## src/rtl/tilt_movement_pkg.sv

```systemverilog
// Shared state encodings and default tuning constants for the tilt movement filter.
package tilt_movement_pkg;

  typedef enum logic [1:0] {
    LAT_NEUTRAL,
    LAT_LEFT,
    LAT_RIGHT
  } lateral_state_t;

  typedef enum logic [1:0] {
    JMP_READY,
    JMP_HOLD,
    JMP_RELEASE,
    JMP_COOLDOWN
  } jump_state_t;

  localparam int DEF_DATA_W        = 16;
  localparam int DEF_TILT_ON       = 100;
  localparam int DEF_TILT_OFF      = 60;
  localparam int DEF_JUMP_ON       = 200;
  localparam int DEF_JUMP_OFF      = 120;
  localparam int DEF_DEBOUNCE_N    = 3;
  localparam int DEF_JUMP_HOLD     = 8;
  localparam int DEF_JUMP_COOLDOWN = 16;

  // Bits needed to hold values 0..maxCount, never narrower than one bit.
  function automatic int cntWidth(input int maxCount);
    return (maxCount < 1) ? 1 : $clog2(maxCount + 1);
  endfunction

endpackage

```

## src/rtl/sample_debouncer.sv

```systemverilog
// Counts consecutive valid samples meeting a condition; strobes done on the Nth one.
module sample_debouncer
  import tilt_movement_pkg::*;
#(
  parameter int DEBOUNCE_N = DEF_DEBOUNCE_N
) (
  input  logic clk_i,
  input  logic reset_i,
  input  logic sample_valid_i,
  input  logic cond_i,
  input  logic clear_i,
  output logic done_o
);

  localparam int            CW      = cntWidth(DEBOUNCE_N);
  localparam logic [CW-1:0] LastCnt = CW'(DEBOUNCE_N - 1);

  logic [CW-1:0] cnt_q;
  logic [CW-1:0] cnt_d;
  logic [CW-1:0] base;

  // A clear arriving together with a sample restarts the run at that sample.
  assign base   = clear_i ? '0 : cnt_q;
  assign done_o = sample_valid_i && cond_i && (base == LastCnt);

  always_comb begin
    cnt_d = cnt_q;
    if (sample_valid_i) begin
      if (!cond_i || done_o) begin
        cnt_d = '0;
      end else begin
        cnt_d = base + CW'(1);
      end
    end else if (clear_i) begin
      cnt_d = '0;
    end
  end

  always_ff @(posedge clk_i) begin
    if (reset_i) begin
      cnt_q <= '0;
    end else begin
      cnt_q <= cnt_d;
    end
  end

endmodule

```

## src/rtl/tilt_movement_filter.sv

```systemverilog
// Turns raw lateral/vertical acceleration samples into debounced left/right
// tilt flags with hysteresis and a held, rate-limited jump indication.
module tilt_movement_filter
  import tilt_movement_pkg::*;
#(
  parameter int DATA_W        = DEF_DATA_W,
  parameter int TILT_ON       = DEF_TILT_ON,
  parameter int TILT_OFF      = DEF_TILT_OFF,
  parameter int JUMP_ON       = DEF_JUMP_ON,
  parameter int JUMP_OFF      = DEF_JUMP_OFF,
  parameter int DEBOUNCE_N    = DEF_DEBOUNCE_N,
  parameter int JUMP_HOLD     = DEF_JUMP_HOLD,
  parameter int JUMP_COOLDOWN = DEF_JUMP_COOLDOWN
) (
  input  logic                     clk_i,
  input  logic                     reset_i,
  input  logic                     sample_valid_i,
  input  logic signed [DATA_W-1:0] data_x_i,
  input  logic signed [DATA_W-1:0] data_y_i,
  output logic                     left_o,
  output logic                     right_o,
  output logic                     jump_o,
  output logic                     jump_pulse_o
);

  // One extra bit keeps -TILT_ON and the most negative sample representable.
  localparam logic signed [DATA_W:0] TiltOnPos  = (DATA_W+1)'(TILT_ON);
  localparam logic signed [DATA_W:0] TiltOnNeg  = -TiltOnPos;
  localparam logic signed [DATA_W:0] TiltOffPos = (DATA_W+1)'(TILT_OFF);
  localparam logic signed [DATA_W:0] TiltOffNeg = -TiltOffPos;
  localparam logic signed [DATA_W:0] JumpOnS    = (DATA_W+1)'(JUMP_ON);
  localparam logic signed [DATA_W:0] JumpOffS   = (DATA_W+1)'(JUMP_OFF);

  localparam int            JW       = cntWidth((JUMP_HOLD > JUMP_COOLDOWN) ? JUMP_HOLD : JUMP_COOLDOWN);
  localparam logic [JW-1:0] HoldLast = JW'(JUMP_HOLD);
  localparam logic [JW-1:0] CoolLast = JW'((JUMP_COOLDOWN > 0) ? JUMP_COOLDOWN - 1 : 0);

  logic signed [DATA_W:0] xExt;
  logic signed [DATA_W:0] yExt;
  logic overLeft, overRight, backFromLeft, backFromRight;
  logic jumpAbove, jumpBelow;

  assign xExt          = {data_x_i[DATA_W-1], data_x_i};
  assign yExt          = {data_y_i[DATA_W-1], data_y_i};
  assign overLeft      = xExt > TiltOnPos;
  assign overRight     = xExt < TiltOnNeg;
  assign backFromLeft  = xExt <= TiltOffPos;
  assign backFromRight = xExt >= TiltOffNeg;
  assign jumpAbove     = yExt > JumpOnS;
  assign jumpBelow     = yExt <= JumpOffS;

  lateral_state_t latState_q;
  logic           left_q, right_q, pendRight_q;
  logic           latCond, latClear, latDone;

  always_comb begin
    latCond = 1'b0;
    case (latState_q)
      LAT_NEUTRAL: latCond = overLeft | overRight;
      LAT_LEFT:    latCond = backFromLeft;
      LAT_RIGHT:   latCond = backFromRight;
      default:     latCond = 1'b0;
    endcase
  end

  // In NEUTRAL a run toward the opposite side must start counting afresh.
  assign latClear = sample_valid_i && (latState_q == LAT_NEUTRAL) &&
                    (overLeft | overRight) && (overRight != pendRight_q);

  sample_debouncer #(
    .DEBOUNCE_N(DEBOUNCE_N)
  ) u_lat_debouncer (
    .clk_i         (clk_i),
    .reset_i       (reset_i),
    .sample_valid_i(sample_valid_i),
    .cond_i        (latCond),
    .clear_i       (latClear),
    .done_o        (latDone)
  );

  always_ff @(posedge clk_i) begin
    if (reset_i) begin
      latState_q  <= LAT_NEUTRAL;
      left_q      <= 1'b0;
      right_q     <= 1'b0;
      pendRight_q <= 1'b0;
    end else if (sample_valid_i) begin
      if ((latState_q == LAT_NEUTRAL) && (overLeft | overRight)) begin
        pendRight_q <= overRight;
      end
      if (latDone) begin
        case (latState_q)
          LAT_NEUTRAL: begin
            if (overRight) begin
              latState_q <= LAT_RIGHT;
              right_q    <= 1'b1;
            end else begin
              latState_q <= LAT_LEFT;
              left_q     <= 1'b1;
            end
          end
          LAT_LEFT: begin
            latState_q <= LAT_NEUTRAL;
            left_q     <= 1'b0;
          end
          LAT_RIGHT: begin
            latState_q <= LAT_NEUTRAL;
            right_q    <= 1'b0;
          end
          default: begin
            latState_q <= LAT_NEUTRAL;
            left_q     <= 1'b0;
            right_q    <= 1'b0;
          end
        endcase
      end
    end
  end

  jump_state_t   jumpState_q;
  logic [JW-1:0] jumpCnt_q;
  logic          jump_q, pulse_q;

  // The pulse is a strobe, so it drops on the following clock even without a sample.
  always_ff @(posedge clk_i) begin
    if (reset_i) begin
      jumpState_q <= JMP_READY;
      jumpCnt_q   <= '0;
      jump_q      <= 1'b0;
      pulse_q     <= 1'b0;
    end else begin
      pulse_q <= 1'b0;
      if (sample_valid_i) begin
        case (jumpState_q)
          JMP_READY: begin
            if (jumpAbove) begin
              jumpState_q <= JMP_HOLD;
              jumpCnt_q   <= JW'(1);
              jump_q      <= 1'b1;
              pulse_q     <= 1'b1;
            end
          end
          JMP_HOLD: begin
            if (jumpCnt_q == HoldLast) begin
              jumpState_q <= JMP_RELEASE;
              jumpCnt_q   <= '0;
              jump_q      <= 1'b0;
            end else begin
              jumpCnt_q <= jumpCnt_q + JW'(1);
            end
          end
          JMP_RELEASE: begin
            if (jumpBelow) begin
              jumpCnt_q   <= '0;
              jumpState_q <= (JUMP_COOLDOWN == 0) ? JMP_READY : JMP_COOLDOWN;
            end
          end
          JMP_COOLDOWN: begin
            if (jumpCnt_q == CoolLast) begin
              jumpState_q <= JMP_READY;
              jumpCnt_q   <= '0;
            end else begin
              jumpCnt_q <= jumpCnt_q + JW'(1);
            end
          end
          default: begin
            jumpState_q <= JMP_READY;
            jumpCnt_q   <= '0;
            jump_q      <= 1'b0;
          end
        endcase
      end
    end
  end

  assign left_o       = left_q;
  assign right_o      = right_q;
  assign jump_o       = jump_q;
  assign jump_pulse_o = pulse_q;

endmodule

```

## config.mk

```make
export PLATFORM = asap7
export DESIGN_NAME = tilt_movement_filter
export DESIGN_NICKNAME = d
export VERILOG_FILES = /design/src/rtl/tilt_movement_pkg.sv /design/src/rtl/sample_debouncer.sv /design/src/rtl/tilt_movement_filter.sv
export SDC_FILE = /design/constraint.sdc
export NUM_CORES = 1
export LEC_CHECK = 0
export BUFFER_PORTS_ARGS = -buffer_cell BUFx2_ASAP7_75t_R
export CAP_MARGIN = 20
export CORE_MARGIN = 1
export CORE_UTILIZATION = 53
export CORNER = BC
export DETAILED_ROUTE_END_ITERATION = 6
export GPL_TIMING_DRIVEN = 0
export PLACE_DENSITY = 0.89
export SYNTH_ARGS = -nofsm -noshare
export SYNTH_HDL_FRONTEND = slang
export SYNTH_SLANG_ARGS = --single-unit
```

## constraint.sdc

```tcl
# times in ps, capacitances in fF
create_clock -name clk_i -period 260 [get_ports clk_i]
set_clock_uncertainty 15 [all_clocks]
set_input_delay 39 -clock clk_i [delete_from_list [all_inputs] [get_ports clk_i]]
set_output_delay 39 -clock clk_i [all_outputs]
set_load 0.5 [all_outputs]
```

==> run metrics, run 1 <==
status=complete, no violations; Post-DP HPWL=slightly above 300 um; HP Class=input pin to flop; slack of the critical path=54.6 ps; Post-Syn Area=17.5 um^2; DRT Wirelength=about 360 um; M4 Routed Length=between 30 and 40 um; min Tclk post-route=slightly above 200 ps; DRC=0; unrepaired setup endpoints after global routing=no; global route overflow=0; pin count of the biggest net entering global routing=11; Crit path largest cell delay=49 ps; vias in the first global route=around 1600; Area Overhead vs Synth=24.4%; synth cell count leaders=21 x INVx1, 16 x DFFHQNx1, 13 x OA21x2; setup violators final=0; router iterations before antenna repair=2; Cells after Synth=149; Yosys reg bits=16; PortBufs=37; GRT Total Usage=around 8%; crit path launch type=flop; crit path capture type=flop; Hold Slack=approximately 11 ps; root buffer cell=BUFx2; CP delay by family, top=simple AND/OR/NAND/NOR gates; H-tree Lvls=1; # resized after CTS=0; die height=~7.7 um; Worst EP required=between 200 and 300 ps; Peak VDD IR=between 0.006 and 0.007 V; Post-Route Setup TNS=0 ps; Placed Area=21.3 um^2; remaining antenna violation count=0; most numerous cell in the Yosys netlist=INVx1; design area=21.8 um^2; Fin. Hold Viols=0; Ys Warns=1; cell count after placement=about 230; CP arrival=223 ps; Worst-Margin Slew=around 49 ps; Finished Layout Cells=around 230; reg2reg setup slack=~55 ps; max cap viols=0; pwr/cell area=around 10000 nW/um^2; DR WL M3=~180 um; vias per inst=between 6 and 7; worst-path maximum fanout=5; FMAX=4870 MHz; core area=30.6 um^2; Rel. slew slack=approximately 85%; leading area contributor after synthesis=DFFHQNx1; Avg Inst Size Synth=0.117 um^2; count of cell types in the netlist=28; gpl congestion=between 0.5 and 0.6; Cell Rows=20; dpl ws=between 20 and 25 ps; power after layout=between 0.2 and 0.25 mW; CTS tree=done; wire per inst=1.57 um; DIE AREA=about 60 um^2; Util after Layout=between 70% and 80%; postcts setup bufs=0; total CTS buffers=3; M2 WL=between 100 and 150 um; sequential cell area fraction in the yosys report=around a quarter; CP bufs+invs=0; # IOs=39; slowest CP cell=DFFHQNx1; Worst-Skew Late Latency=32 ps; fraction of layout cells with a size suffix above 1=44.5%; maximum clock insertion buffer count=2; Post-synth ARST share=0%; Tcrit/Tclk final=around four fifths; total number of vias=approximately 1500; Yosys top cell area share=26.7%; Initial Utilization=between 50% and 60%; Final Max Tran Viols=0; Die Width=7.74 um; Sink Count=16; clk slew on worst S/H paths=21 ps; Final #Nets=227; worst setup path category=flop to flop; Antenna diodes=0; syn nets=184; leak pwr=between 10 and 15 nW; commonest register cell after synthesis=DFFHQNx1; first-pass GRT wire length=slightly above 600 um; worst path cell trace=AND2x2 -> AND2x2 -> OA21x2 -> OR4x1 -> OA211x2 -> OA21x2; Post-CTS Hold Buffers=1; synth top area cells=DFFHQNx1 27%, OA21x2 7.6%, INVx1 5.3%; initial DRC count=8
==> layer usage <==
| metal | part of all wire [%] | GRT usage (%) |
|---|---|---|
| M2 | 35 | 14.8 |
| M3 | 49 | 16.9 |
| M4 | 8.8 | 2.52 |
| M5 | 6.6 | 3.86 |
| M6 | 0 | 0 |
| M7 | 0 | 0 |
==> sequential cells by signal (all words and copies together) (netlist names) <==
register and count:
jump_o 1, left_o 1, pendRight_q 1, u_lat_debouncer.cnt_q 2, jump_pulse_o 1, jumpState_q 2
latState_q 2, right_o 1, jumpCnt_q 5
==> area by class of cell <==
cell class | count | area (um^2)
multi-input combinational | 108 | 11.5
fill | 166 | 8.86
sequential | 16 | 4.67
timing repair buffer | 38 | 2.77
tap | 40 | 1.17
inverter | 21 | 0.919
buffer | 4 | 0.379
clock buffer | 4 | 0.335
==> worst paths after layout <==
kind,from,to,cells past startpoint
min reg2reg,right_o$_SDFFE_PP0P_,right_o$_SDFFE_PP0P_,1
max reg2reg,latState_q[1]$_SDFFE_PP0P_,u_lat_debouncer.cnt_q[0]$_SDFF_PP0_,6
max,latState_q[1]$_SDFFE_PP0P_,u_lat_debouncer.cnt_q[0]$_SDFF_PP0_,6
min,reset_i,jumpCnt_q[3]$_SDFFE_PP0P_,3
==> report_power, final <==
group          leakage, nW  switching (mW)  internal (mW)
clock                0.217          0.0299         0.0249
sequential            2.62         0.00326         0.0966
combinational         10.4          0.0271         0.0296
==> cell families (layout without fill, tap and decap cells) <==
group / Yosys count / in the layout / synth area share, %
and+or+nand+nor: 62 / 62 / 33.7
AOI/OAI and AO/OA: 45 / 45 / 31.3
buffers and inverters: 25 / 67 / 7.42
DFF: 16 / 16 / 26.7
xor gates and xnor gates: 1 / 1 / 0.917
==> layout by cell type, fill, tap and decap left out, types with 2 or more instances in the layout <==
master and count:
AO21x1 7, NAND2x1 5, NOR2x1 6, DFFHQNx1 16, OA21x2 13, INVx1 21, OR3x1 5, OA31x2 2
OR2x2 6, AND4x1 8, OAI21x1 4, BUFx2 43, AOI211x1 2, AOI221x1 2, OA211x2 7, AO221x1 2
AND3x1 8, AND5x1 4, OR4x1 9, AOI21x1 4, AND2x2 9
==> worst register-to-register path: cells and delay by family, from the launching register on <==
family | cells | stage delay, ps
AOI/OAI and AO/OA | 3 | 66
DFF | 1 | 49
and+or+nand+nor | 3 | 75
Note: power is estimated with default switching activity, not from simulation.
==> inputs of run 2 (changes only) <==
CORE_UTILIZATION = 48   (was 53)
PLACE_DENSITY = 0.86   (was 0.89)
clock period = 180 ps   (was 260 ps; I/O delays follow)
==> run metrics, run 2 (synthesis results as in run 1) <==
router iterations before antenna repair=4; Worst-Skew Late Latency=32 ps; Fin. Hold Viols=0; Post-DP HPWL=between 300 and 400 um; Largest register FFs=5; global route overflow=0; FF-to-FF Start=latState_q[1]$_SDFFE_PP0P_; fraction of layout cells with a size suffix above 1=a little under half; most frequent cells in the layout=44 x BUFx2, 21 x INVx1, 16 x DFFHQNx1, 13 x OA21x2, 9 x OR4x1; Hold Slack=about 9.2 ps; PortBufs=37; HP Start=data_y_i[15]; max layer used=M5; Final Max Tran Viols=0; pwr/cell area=13600 nW/um^2; Antenna diodes=0; unrepaired setup endpoints after global routing=yes; Initial Utilization=roughly 49%; root buffer cell=BUFx2; leak pwr=around 14 nW; Peak VDD IR=0.00444 V; FMAX=about 5000 MHz; Seq pwr share=between 40 and 50%; GRT Total Usage=under 10%; DRT Wirelength=370 um; DR WL M3=about 200 um; Tcrit/Tclk final=109%; Sink Count=16; DIE AREA=around 65 um^2; Clock power frac=a little over a quarter; initial DRC count=22; clk slew on worst S/H paths=between 20 and 25 ps; H-tree Lvls=1; maximum clock insertion buffer count=2; part of the power in combinational logic=a little over a quarter; Final #Nets=234; die height=~8 um; Worst Setup SP=latState_q[1]$_SDFFE_PP0P_; wire per inst=about 1.5 um; M4 Routed Length=25 um; NetSw=approximately 0.088 mW; crit path capture type=flop; Post-Route Setup TNS=-83.4 ps; Cell Rows=22; HP Class=input pin to flop; # IOs=39; max cap viols=0; Worst EP required=~200 ps; CTS tree=done; gpl congestion=0.529; remaining antenna violation count=0; internal power=~0.22 mW; total number of vias=between 1500 and 2000; Worst path most repeated cell=OA21x2; worst path cell trace=AND2x2 -> AND2x4 -> OA21x2 -> OR4x1 -> OA211x2 -> OA21x2; worst setup path category=flop to flop; vias in the first global route=1727; Most flops, register=jumpCnt_q; slack of the critical path=-16.2 ps; failing checks=setup timing; setup violators final=7; commonest non-fill, non-tap cell in the layout=BUFx2; core area=roughly 36 um^2; Worst-Margin Slew=~50 ps; vias per inst=~6.4; pin count of the biggest net entering global routing=11; status=finished, violations left; DRC=0; sw frac=around 29%; min Tclk post-route=196 ps; worst-path maximum fanout=4; M2 WL=112 um; first-pass GRT wire length=approximately 640 um; total CTS buffers=3; Crit path largest cell delay=between 40 and 50 ps; Die Width=~8 um; dpl ws=-41.0 ps; crit path launch type=flop; slowest CP cell=DFFHQNx1; CP arrival=214 ps; Area Overhead vs Synth=29.0%; Rel. slew slack=a little over four fifths
==> run 2: cell types whose count changed in the layout (fill, tap and decap cells not counted), sizes merged <==
| cell | before | now |
|---|---|---|
| BUF | 46 | 53 |
==> run 2: power groups by stage <==
stage | Combinational, mW | Sequential, mW | Clock (mW)
2_1_floorplan | 0.0553 | 0.149 | 0
3_3_place_gp | 0.0796 | 0.149 | 0
3_5_place_dp | 0.0814 | 0.150 | 0
4_1_cts | 0.0844 | 0.144 | 0.0810
5_1_grt | 0.0865 | 0.145 | 0.0853
6_report | 0.0831 | 0.145 | 0.0800
==> run 2: through the flow <==
step                      std cells  instance area (um^2)  util (%)  total power [mW]
after global routing            242                  22.6      63.3             0.317
after detailed placement        230                  21.5      60.5             0.231
after floorplan                 149                  17.6         -             0.204
final                           242                  22.6      63.3             0.308
after global placement          230                  21.5      60.5             0.229
after CTS                       242                  22.6      63.3             0.310
==> run 2: worst paths after layout <==
path,end,slack [ps],cells past startpoint
hold reg to reg,left_o$_SDFFE_PP0P_,24,1
setup reg to reg,u_lat_debouncer.cnt_q[0]$_SDFF_PP0_,-16,6
setup / recovery,u_lat_debouncer.cnt_q[0]$_SDFF_PP0_,-16,6
hold / removal,jump_pulse_o$_SDFF_PP0_,9,4
==> run 2: layout make-up <==
class                           instances  area (um^2)
Timing Repair Buffer                   46         3.44
Fill cell                             199         13.0
Multi-Input combinational cell        108         11.6
Buffer                                  3        0.306
Inverter                               21        0.919
Sequential cell                        16         4.67
Clock buffer                            4        0.335
Tap cell                               44         1.28
==> run 2: timing repair <==
action,4_1_cts,5_1_grt
hold buffers,3,0
endpoints found under the hold margin,5,0
pin swaps,7,1
resized for setup,2,0
setup buffers,5,1
endpoints found under the setup margin,9,9
==> run 2: worst max-delay path, delay by kind of cell, from the launching register on <==
family           cells  cell delay (ps)
AND/OR/NAND/NOR      3               71
AO/OA/AOI/OAI        3               63
flip-flops           1               47
==> run 2: per-layer routing <==
metal	GRT usage [%]	vias to the layer above
M1	-	648
M2	12.7	780
M3	17.0	88
M4	1.83	35
M5	4.96	0
M6	0	0
M7	0	-
==> inputs of run 3 (changes only) <==
MAX_ROUTING_LAYER = M5   (was unset)
==> run metrics, run 3 (synthesis results as in run 1) <==
total CTS buffers=3; most frequent cells in the layout=41 x BUFx2, 21 x INVx1, 15 x DFFHQNx1, 13 x OA21x2, 12 x BUFx3; pin count of the biggest net entering global routing=11; Antenna diodes=0; DIE AREA=~65 um^2; leak pwr=14.7 nW; reg2reg setup slack=-15 ps; fillers=around 190; clk slew on worst S/H paths=22 ps; FMAX=around 5100 MHz; Sink Count=16; Rel. slew slack=a little over four fifths; crit path launch type=flop; root buffer cell=BUFx2; Multi-input gate area=about 12 um^2; gpl congestion=around 0.55; M2 WL=around 120 um; GRT Total Usage=roughly 9.7%; pwr/cell area=13600 nW/um^2; DRT Wirelength=384 um; dpl ws=-41.0 ps; DRC=0; fraction of layout cells with a size suffix above 1=just under 50%; Post-DP HPWL=approximately 300 um; CTS tree=done; initial DRC count=20; max cap viols=0; unrepaired setup endpoints after global routing=yes; crit path capture type=flop; Reg area=~4.7 um^2; Worst-Margin Slew=approximately 51 ps; Crit path largest cell delay=47 ps; Most flops, register=jumpCnt_q; Worst path most repeated cell=OA21x2; vias in the first global route=1693; # IOs=39; Fin. Hold Viols=0; Cell Rows=22; maximum clock insertion buffer count=2; Area Overhead vs Synth=32.0%; worst path cell trace=AND2x2 -> AND2x4 -> OA21x2 -> OR4x1 -> OA211x2 -> OA21x2; DR WL M3=212 um; worst setup path category=flop to flop; Worst EP required=around 200 ps; vias per inst=around 6.4; Initial Utilization=49.1%; worst-path maximum fanout=4; Largest register FFs=5; H-tree Lvls=1; die height=between 8 and 9 um; router iterations before antenna repair=4; wire per inst=around 1.6 um; core area=35.6 um^2; PortBufs=37; remaining antenna violation count=0; Die Width=between 8 and 9 um; setup violators final=7; commonest non-fill, non-tap cell in the layout=BUFx2; Final #Nets=around 240; Worst-Skew Late Latency=33 ps; global route overflow=0; M4 Routed Length=between 20 and 25 um; slowest CP cell=DFFHQNx1; total number of vias=roughly 1600; power after layout=0.314 mW; status=finished, violations left; failing checks=setup timing; Final Max Tran Viols=0; CP arrival=approximately 210 ps; min Tclk post-route=195 ps; slack of the critical path=-15.4 ps; Tcrit/Tclk final=109%; Peak VDD IR=0.00451 V; HP Class=input pin to flop; first-pass GRT wire length=around 650 um
run 3: worst max-delay path, delay by kind of cell (launching register included):
family	cells	cell delay (ps)
AO/OA/AOI/OAI	3	63
flip-flops	1	47
AND/OR/NAND/NOR	3	71
run 3: layout make-up:
type | count | share of cell area, %
Inverter | 21 | 3.98
Tap cell | 44 | 5.56
Buffer | 3 | 1.33
Clock buffer | 4 | 1.45
Sequential cell | 16 | 20.3
Multi-Input combinational cell | 108 | 50.3
Timing Repair Buffer | 50 | 17.1
run 3: worst paths after layout:
check,start,to,depth (start not counted)
worst min-delay path,data_y_i[15],jump_pulse_o$_SDFF_PP0_,4
worst min register to register,left_o$_SDFFE_PP0P_,left_o$_SDFFE_PP0P_,1
worst max register to register,latState_q[1]$_SDFFE_PP0P_,u_lat_debouncer.cnt_q[0]$_SDFF_PP0_,6
worst max-delay path,latState_q[1]$_SDFFE_PP0P_,u_lat_debouncer.cnt_q[0]$_SDFF_PP0_,6
run 3: routing by layer:
layer / track usage, % / share of wire, %
M7: - / 0
M6: - / 0
M5: 3.90 / 7.8
M4: 1.51 / 6.0
M3: 17.7 / 55
M2: 12.9 / 31
run 3: timing repair:
action,4_1_cts,5_1_grt
hold buffers,3,0
setup buffers,5,5
pin swaps,8,9
cloned,0,0
setup endpoints to repair,9,9
gates resized for setup,2,8
endpoints found under the hold margin,5,0
run 3: per-stage QoR:
step	std cells	utilization (%)	hold WS, ps	setup TNS (ps)	cell area, um^2
floorplan	149	-	22.4	-137	17.6
global placement	230	60.5	24.4	-330	21.5
detailed placement	230	60.5	24.7	-346	21.5
CTS	242	63.3	8.92	-74.4	22.6
global route	246	64.8	10.3	-108	23.1
finish	246	64.8	10.0	-76.1	23.1
run 3: power by group:
group          total (mW)  internal (mW)  switching, mW
clock network      0.0804         0.0359         0.0445
logic              0.0895         0.0489         0.0407
registers           0.144          0.140        0.00449
